**src/rtl/neuron_backprop.sv**
```systemverilog
`timescale 1ns/1ps
`default_nettype none
// ============================================================================
//  Module   : neuron_backprop
//  Purpose  : Backward-pass engine for one 3-input sigmoid neuron (Q8.8).
//             Computes delta = err*y*(1-y), SGD-updated weights/bias
//             (step = grad >>> LR_SHIFT) and the error propagated to each
//             input using the pre-update weights.
//  Config   : define BP_SATURATE_EN to saturate every 16-bit narrowing;
//             leave it undefined for plain wrap-around truncation.
//  Revision : 1.0  initial release
// ============================================================================
module neuron_backprop #(
   parameter int LR_SHIFT = 4
) (
   input  logic        clk,
   input  logic        rst,
   input  logic        start,
   input  logic [15:0] x0,
   input  logic [15:0] x1,
   input  logic [15:0] x2,
   input  logic [15:0] y,
   input  logic [15:0] err_in,
   input  logic [15:0] w0_in,
   input  logic [15:0] w1_in,
   input  logic [15:0] w2_in,
   input  logic [15:0] b_in,
   output logic        busy,
   output logic        done,
   output logic [15:0] w0_out,
   output logic [15:0] w1_out,
   output logic [15:0] w2_out,
   output logic [15:0] b_out,
   output logic [15:0] delta_out,
   output logic [15:0] err_back0,
   output logic [15:0] err_back1,
   output logic [15:0] err_back2
);

`ifdef BP_SATURATE_EN
   localparam bit c_SAT = 1'b1;
`else
   localparam bit c_SAT = 1'b0;
`endif

   typedef enum logic [2:0] {
      S_IDLE  = 3'd0,
      S_DERIV = 3'd1,
      S_DELTA = 3'd2,
      S_UPD   = 3'd3,
      S_DONE  = 3'd4
   } state_t;

   state_t      r_state;
   logic [1:0]  r_idx;
   logic [15:0] r_x0, r_x1, r_x2, r_y, r_err;
   logic [15:0] r_w0, r_w1, r_w2, r_b;
   logic [15:0] r_deriv, r_delta;
   logic [15:0] r_wn0, r_wn1, r_wn2;
   logic [15:0] r_eb0, r_eb1, r_eb2;

   logic [8:0]         w_yc;
   logic [17:0]        w_dprod;
   logic [15:0]        w_deriv;
   logic [15:0]        w_delta;
   logic [15:0]        w_xk, w_wk;
   logic signed [15:0] w_grad, w_step;
   logic [15:0]        w_wnew, w_eb;

   // Q16.16 product narrowed to Q8.8: floor shift by 8, then wrap or saturate.
   function automatic logic [15:0] qmul(input logic [15:0] a, input logic [15:0] b);
      logic signed [31:0] ae, be, p, ps;
      logic               ovf;
      ae  = {{16{a[15]}}, a};
      be  = {{16{b[15]}}, b};
      p   = ae * be;
      ps  = p >>> 8;
      ovf = (ps[31:15] != {17{ps[15]}});
      if (c_SAT && ovf)
         qmul = ps[31] ? 16'h8000 : 16'h7FFF;
      else
         qmul = ps[15:0];
   endfunction

   // 17-bit signed difference narrowed back to 16 bits.
   function automatic logic [15:0] ssub(input logic [15:0] a, input logic [15:0] b);
      logic [16:0] d;
      d = {a[15], a} - {b[15], b};
      if (c_SAT && (d[16] != d[15]))
         ssub = d[16] ? 16'h8000 : 16'h7FFF;
      else
         ssub = d[15:0];
   endfunction

   // Datapath: derivative, delta and the per-index update for the current slot.
   always_comb begin
      w_yc = 9'd0;
      if (!r_y[15]) begin
         if (r_y > 16'h0100)
            w_yc = 9'h100;
         else
            w_yc = r_y[8:0];
      end
      w_dprod = {9'd0, w_yc} * (18'h00100 - {9'd0, w_yc});
      w_deriv = 16'(w_dprod >> 8);
      w_delta = qmul(r_err, r_deriv);

      w_xk = r_x0;
      w_wk = r_w0;
      case (r_idx)
         2'd0:    begin w_xk = r_x0;    w_wk = r_w0; end
         2'd1:    begin w_xk = r_x1;    w_wk = r_w1; end
         2'd2:    begin w_xk = r_x2;    w_wk = r_w2; end
         default: begin w_xk = 16'h0100; w_wk = r_b;  end
      endcase
      w_grad = qmul(r_delta, w_xk);
      w_step = w_grad >>> LR_SHIFT;
      w_wnew = ssub(w_wk, w_step);
      w_eb   = qmul(r_delta, w_wk);
   end

   // Sequencer: latch operands, step through derivative/delta/updates, publish on DONE.
   always_ff @(posedge clk) begin
      if (rst) begin
         r_state   <= S_IDLE;
         r_idx     <= 2'd0;
         r_x0      <= 16'd0; r_x1 <= 16'd0; r_x2 <= 16'd0;
         r_y       <= 16'd0; r_err <= 16'd0;
         r_w0      <= 16'd0; r_w1 <= 16'd0; r_w2 <= 16'd0; r_b <= 16'd0;
         r_deriv   <= 16'd0; r_delta <= 16'd0;
         r_wn0     <= 16'd0; r_wn1 <= 16'd0; r_wn2 <= 16'd0;
         r_eb0     <= 16'd0; r_eb1 <= 16'd0; r_eb2 <= 16'd0;
         busy      <= 1'b0;
         done      <= 1'b0;
         w0_out    <= 16'd0; w1_out <= 16'd0; w2_out <= 16'd0; b_out <= 16'd0;
         delta_out <= 16'd0;
         err_back0 <= 16'd0; err_back1 <= 16'd0; err_back2 <= 16'd0;
      end else begin
         done <= 1'b0;
         case (r_state)
            S_IDLE: begin
               if (start) begin
                  r_x0    <= x0;    r_x1 <= x1;    r_x2 <= x2;
                  r_y     <= y;     r_err <= err_in;
                  r_w0    <= w0_in; r_w1 <= w1_in; r_w2 <= w2_in; r_b <= b_in;
                  busy    <= 1'b1;
                  r_state <= S_DERIV;
               end
            end
            S_DERIV: begin
               r_deriv <= w_deriv;
               r_state <= S_DELTA;
            end
            S_DELTA: begin
               r_delta <= w_delta;
               r_idx   <= 2'd0;
               r_state <= S_UPD;
            end
            S_UPD: begin
               r_idx <= r_idx + 2'd1;
               case (r_idx)
                  2'd0: begin r_wn0 <= w_wnew; r_eb0 <= w_eb; end
                  2'd1: begin r_wn1 <= w_wnew; r_eb1 <= w_eb; end
                  2'd2: begin r_wn2 <= w_wnew; r_eb2 <= w_eb; end
                  default: begin
                     // Bias slot: all results become visible together.
                     w0_out    <= r_wn0;
                     w1_out    <= r_wn1;
                     w2_out    <= r_wn2;
                     b_out     <= w_wnew;
                     delta_out <= r_delta;
                     err_back0 <= r_eb0;
                     err_back1 <= r_eb1;
                     err_back2 <= r_eb2;
                     done      <= 1'b1;
                     r_state   <= S_DONE;
                  end
               endcase
            end
            S_DONE: begin
               busy    <= 1'b0;
               r_state <= S_IDLE;
            end
            default: begin
               busy    <= 1'b0;
               r_state <= S_IDLE;
            end
         endcase
      end
   end

endmodule
`default_nettype wire

```
**config.mk**
```make
export PLATFORM = ihp-sg13g2
export DESIGN_NAME = neuron_backprop
export DESIGN_NICKNAME = d
export VERILOG_FILES = /design/src/rtl/neuron_backprop.sv
export SDC_FILE = /design/constraint.sdc
export NUM_CORES = 2
export LEC_CHECK = 0
export ABC_AREA = 1
export BUFFER_PORTS_ARGS = -buffer_cell sg13g2_buf_2
export CORE_UTILIZATION = 45
export CTS_BUF_LIST = sg13g2_buf_4 sg13g2_buf_8 sg13g2_buf_16
export CTS_CLUSTER_DIAMETER = 40
export DETAILED_ROUTE_END_ITERATION = 16
export GPL_ROUTABILITY_DRIVEN = 1
export GPL_TIMING_DRIVEN = 0
export PLACE_DENSITY = 0.72
export SYNTH_ARGS = -nofsm -noshare
export SYNTH_HDL_FRONTEND = slang
export SYNTH_SLANG_ARGS = --single-unit
```
**constraint.sdc**
```tcl
create_clock -name clk -period 4.61 [get_ports clk]
set_input_delay 0.922 -clock clk [delete_from_list [all_inputs] [get_ports clk]]
set_output_delay 0.922 -clock clk [all_outputs]
set_load 0.02 [all_outputs]
```
Word-level counts from Yosys, hierarchy flattened:

Cells that the tools add are included.

* $add $sub $neg: 3
* multipliers: 4
* order comparisons: 1
* equality and inequality tests: 7
* multiplexer cells: 11
* bitwise logic cells: 3
* reduce and logical (&&, ||, !) cells: 13

Operators by type and width (number)
* $pmux W16 S3: 2
* $mul A16 B16 Y24: 2
* $mul A16 B11 Y24: 1
* $mul A10 B10 Y18: 1
* $mux W9: 2
* $gt A16 B9 Y1 const B: 1
* $sub A16 B12 Y16: 1
* $reduce_and A2 Y1: 7
* $pmux W3 S4: 1
* $sub A9 B9 Y10 const A: 1
* $eq A3 B2 Y1 const B: 2
* $mux W3: 2
* $reduce_or A3 Y1: 2
* $ne A2 B2 Y1 const B: 2
* $pmux W2 S2: 1
* $eq A3 B1 Y1 const B: 1
* $logic_not A3 Y1: 1
* $not A1 Y1: 3
* $add A2 B1 Y2 const B: 1
* $eq A2 B1 Y1 const B: 1
* $eq A2 B2 Y1 const B: 1
* $logic_not A2 Y1: 1
* $mux W1: 2
* $pmux W1 S2: 1
* 2 further kinds: 2

* bits in registers: 401
* input bits: 147
* output and inout port bits: 130

Logic depth before layout (Yosys ltp):

* depth in word-level cells: 5
* mapped depth: 65

Worst setup path after synthesis:

OpenSTA, ideal clock, no wires.

* path type: reg2reg
* start: register r_idx[1]
* end: register b_out[15]
* arrival: 4.069 ns
* data required time: 4.492 ns
* slack: 0.423 ns
* stages on the path, launching flop included: 45
* period minus slack after synthesis: 4.187 ns
* cell sequence: dfrbpq_1 -> buf_16 -> nor2_2 -> buf_16 -> nand2_2 -> nand3_1 -> buf_4 -> buf_2 -> nand2_1 -> xor2_1 -> xor2_1 -> xnor2_1 -> xnor2_1 -> xnor2_1 -> xnor2_1 -> xnor2_1 -> xor2_1 -> xor2_1 -> (+9 left out) -> nand2_2 -> nand2_2 -> nand2_2 -> nand2_2 -> nand2_2 -> nand3_1 -> buf_4 -> nand3_1 -> nand2_2 -> buf_16 -> xnor2_1 -> nand3_1 -> nand2_2 -> nand3_1 -> nand3_1 -> nand2_2 -> nor2b_2 -> nor2b_2

* longest elaborated chain between the ends: 4
* elaborated cells between the ends (all ways): 10
* classes of those cells: add/sub: 1; mul: 1; eq/ne: 2; mux: 2; bitwise: 1; reduce/logical: 3

RTL lines
* start: declaration: line 55 `logic [1:0] r_idx;`
* start signal: assignment: line 160 `r_idx <= r_idx + 2'd1;`
* $eq A2 B2 Y1 (tied with other cells): line 110, 161
* $pmux W16 S3 or $reduce_or A3 Y1 (tied branches)
* $mul A16 B16 Y24 or $not A1 Y1 (tied branches)
* $sub A16 B12 Y16 or $reduce_and A2 Y1 (tied branches)
* end signal: assignment: line 170 `b_out <= w_wnew;`
* end: declaration: line 33 `output logic [15:0] b_out,`

Several ways; a longest one is shown, not always the timed one.
A chain may end at the register's enable or synchronous reset.

Worst setup path in the final report:

* start: register r_idx[1]
* end: register r_wn1[15]

* longest elaborated chain between the ends: 4
* elaborated cells between the ends (all ways): 8
* classes of those cells: add/sub: 1; mul: 1; eq/ne: 2; mux: 2; reduce/logical: 2

RTL lines
* $eq A2 B2 Y1 (tied with other cells): line 110 `case (r_idx)`
* $pmux W16 S3: line 110
* $mul A16 B16 Y24: line 76 `p = ae * be;`
* $sub A16 B12 Y16: line 88 `d = {a[15], a} - {b[15], b};`
* end signal: assignment: line 163 `2'd1: begin r_wn1 <= w_wnew; r_eb1 <= w_eb; end`
* end: declaration: line 59 `logic [15:0] r_wn0, r_wn1, r_wn2;`

Several ways; a longest one is shown, not always the timed one.

==> metrics.md <==
| Metric | Value |
|---|---|
| CTS Buf Count | `96` |
| Max Cap Viol | `0` |
| Share of cells above drive strength 1 | `0.125` |
| # rows | `106` |
| Crit. End Element | `flop` |
| LEAKAGE | `4.88 uW` |
| Die width | `438 microns` |
| Final period utilization | `1.12` |
| Slew @ Worst Pin | `0.447 ns` |
| TritonRoute pass-1 iters | `5` |
| R2R cell count | `54` |
| NetSw | `5420 uW` |
| Pwr dens | `183 mW/mm^2` |
| Data arrival time of the worst path | `5.41 ns` |
| Core Area | `0.161 sq mm` |
| Crit path largest cell delay | `0.23 ns` |
| CP max stage cell | `dfrbpq_2` |
| Area contributors post-synth | `dfrbpq_1 27%, xor2_1 12%, xnor2_1 9.5%, a21oi_1 8.2%, nand2_1 8.1%` |
| Largest area contributor in the netlist | `dfrbpq_1` |
| Worst r2r src | `r_idx[1]` |
| Synth Flop Type | `dfrbpq_1` |
| Area Overhead vs Synth | `26.0%` |
| Most used cell, CP | `nand2_2` |
| Clock sinks | `398` |
| Crit Reg-Reg Endpoint | `r_wn1[15]` |
| Worst-path fanout max | `8` |
| First-pass GRT wire length | `291,000 microns` |
| Initial DRC count | `3,078` |
| Most common cell in the synthesized netlist | `nand2_1` |
| Detailed Place HPWL | `157,000 microns` |
| Via count | `44,499` |
| Post-route ant nets | `0` |
| Crit-path leading delay family | `simple AND/OR/NAND/NOR gates` |
| Final slew viol count | `0` |
| Start point of the worst hold path | `r_eb2[1]` |
| Yosys cell types | `38` |
| Die H | `438 microns` |
| Global Route Usage Sum | `0.129` |
| Grt total ovfl | `0` |
| Top-Level Pins | `277` |
| DR WL Metal3 | `87,400 microns` |
| Worst reg-to-reg setup slack | `-0.56 ns` |
| Number of remaining DRC errors | `0` |
| CP Class | `reg2reg` |
| Clock-pin slew on the worst setup and hold paths | `0.02 ns` |
| Final Hold Viols | `0` |
| WHS | `0.278 ns` |
| Clock Power Share | `0.287` |
| CP Buf/Inv Count | `17` |
| Final setup violation count | `85` |
| Hold path depth | `2` |
| Post-Syn Instances | `6,049` |
| Drt wl/cell | `25.7 microns` |
| WL Metal2 | `94,100 microns` |
| Reg power frac | `0.297` |
| Layout Nets | `7,849` |
| Cell area after synthesis | `0.0732 sq mm` |
| Synth top area share | `0.266` |
| Vias in the first global route | `42,223` |
| Initial antenna violation count | `1` |
| H-tree levels | `4` |
| Worst EP required | `4.84 ns` |
| Hold Crit Class | `reg2reg` |
| Post-DR vias/cell | `5.74` |
| Slew headroom | `0.822` |
| Power Total | `16,900 uW` |
| Clock Skews | `0.0769 ns` |
| RSZ-0062 raised after global routing | `true` |
| Worst hold endpoint | `err_back2[1]` |
| Total wire length | `199,000 microns` |
| Port bufs | `275` |
| Setup slack at placement | `-1.69 ns` |
| Tap cells | `0` |
| Switch share | `0.321` |
| Failing checks | `fanout limit, setup timing` |
| Kind of start point of the critical path | `flop` |
| Internal power | `11,500 uW` |
| Ys Warns | `1` |
| Initial Utilization | `0.453` |
| Post-synthesis register bit count | `398` |
| Synth Area per Inst | `12.1 sq um` |
| Register area share after synthesis | `0.266` |
| CTS tree | `built` |
| Most frequent cells after synthesis | `818 x nand2_1, 665 x a21oi_1, 627 x nor2_1` |
| Metal4 Wirelength | `16,700 microns` |
| Final instance area | `0.0922 sq mm` |
| Final WS setup | `-0.564 ns` |
| Non-Filler Instances | `7,755` |
| Pin count of the biggest net entering global routing | `17` |
| Pins over their fanout limit | `1` |
| Longest Clk Path Bufs | `3` |
| Placed cells | `6,942` |
| Final worst path period need | `5.17 ns` |
| Worst skew pair latency | `0.39 ns` |
| Die ar. | `0.192 sq mm` |
| Combinational Power Share | `0.416` |
| Final estimated routing congestion in global placement | `0.559` |
| Dpl cell area | `0.0802 sq mm` |
| Status | `complete, but fails checks` |
| Maximum clock frequency | `193 MHz` |
| Peak VDD IR | `12,800 uV` |
| Root Driver | `buf_16` |
==> cells by family after synthesis <==
family / count (synthesis) / share of synthesized area
AND/OR/NAND/NOR: 2268 / 0.250
AO/OA/AOI/OAI: 1329 / 0.173
buffers and inverters: 954 / 0.0925
other: 1 / 0.0000992
flip-flops: 398 / 0.266
XOR/XNOR: 1099 / 0.218
==> what timing repair did <==
| item | 4_1_cts | 5_1_grt |
|---|---|---|
| pin swaps | 208 | 167 |
| hold endpoints to repair | 0 | 0 |
| setup buffers | 573 | 129 |
| setup endpoints to repair | 106 | 97 |
| resized for setup | 260 | 130 |
| hold buffers | 0 | 0 |
==> worst reg2reg max path, delay by kind of cell (launching register included) <==
kind	cells	stage delay (ns)
DFF	1	0.23
and+or+nand+nor	27	1.86
AOI/OAI and AO/OA	2	0.24
xor gates and xnor gates	8	1.37
buffers and inverters	17	1.37
==> metrics by stage <==
step / setup TNS (ns) / util
floorplan: 0 / -
CTS: -5.58 / 0.562
global route: -45.73 / 0.571
global placement: -12.89 / 0.487
finish: -29.45 / 0.571
detailed placement: -96.71 / 0.497
==> power by group through the flow <==
stage	registers, uW	logic (uW)	clock network, uW
after detailed placement	5040	4760	0
after global placement	5040	4540	0
final	5010	7030	4850
after floorplan	5020	3310	0
after CTS	5010	6240	4860
after global routing	5020	7570	5030
==> placed cells by master, fill, tap and decap left out, types with 131 or more instances in the layout <==
| cell type | count |
|---|---|
| a21oi_1 | 599 |
| inv_1 | 596 |
| nand3_1 | 196 |
| buf_2 | 353 |
| o21ai_1 | 486 |
| nand2b_1 | 131 |
| a21o_1 | 131 |
| nor2b_1 | 138 |
| and2_1 | 174 |
| xnor2_1 | 477 |
| nand2_1 | 748 |
| nand2_2 | 148 |
| dfrbpq_1 | 396 |
| tiehi | 398 |
| buf_1 | 1015 |
| nor2_1 | 583 |
| xor2_1 | 622 |
==> worst max-delay path by stage <==
stage,slack (ns),depth (start not counted),end,start
3_3_place_gp,-0.50,44,r_wn1[14],r_idx[1]
5_1_grt,-0.86,54,r_wn0[15],r_idx[1]
2_1_floorplan,0.42,44,b_out[15],r_idx[1]
6_report,-0.56,54,r_wn1[15],r_idx[1]
3_5_place_dp,-1.69,51,r_wn1[14],r_idx[1]
4_1_cts,-0.18,51,b_out[15],r_idx[1]
==> final cells by class <==
class | instances | area, sq um
antenna | 1 | 5.44
buffer | 325 | 3210
clock buffer | 113 | 4930
clock inverter | 37 | 281
fill | 8950 | 69200
inverter | 617 | 3470
multi-input combinational | 4696 | 47800
sequential | 398 | 19500
tie | 398 | 2890
timing repair buffer | 1170 | 10100
==> metal layers <==
layer	share of wire	global-route usage
Metal2	0.47	0.295
Metal3	0.44	0.212
Metal4	0.084	0.0148
Metal5	0.0045	0.000959
No activity file was read; power rests on OpenSTA's default activity.
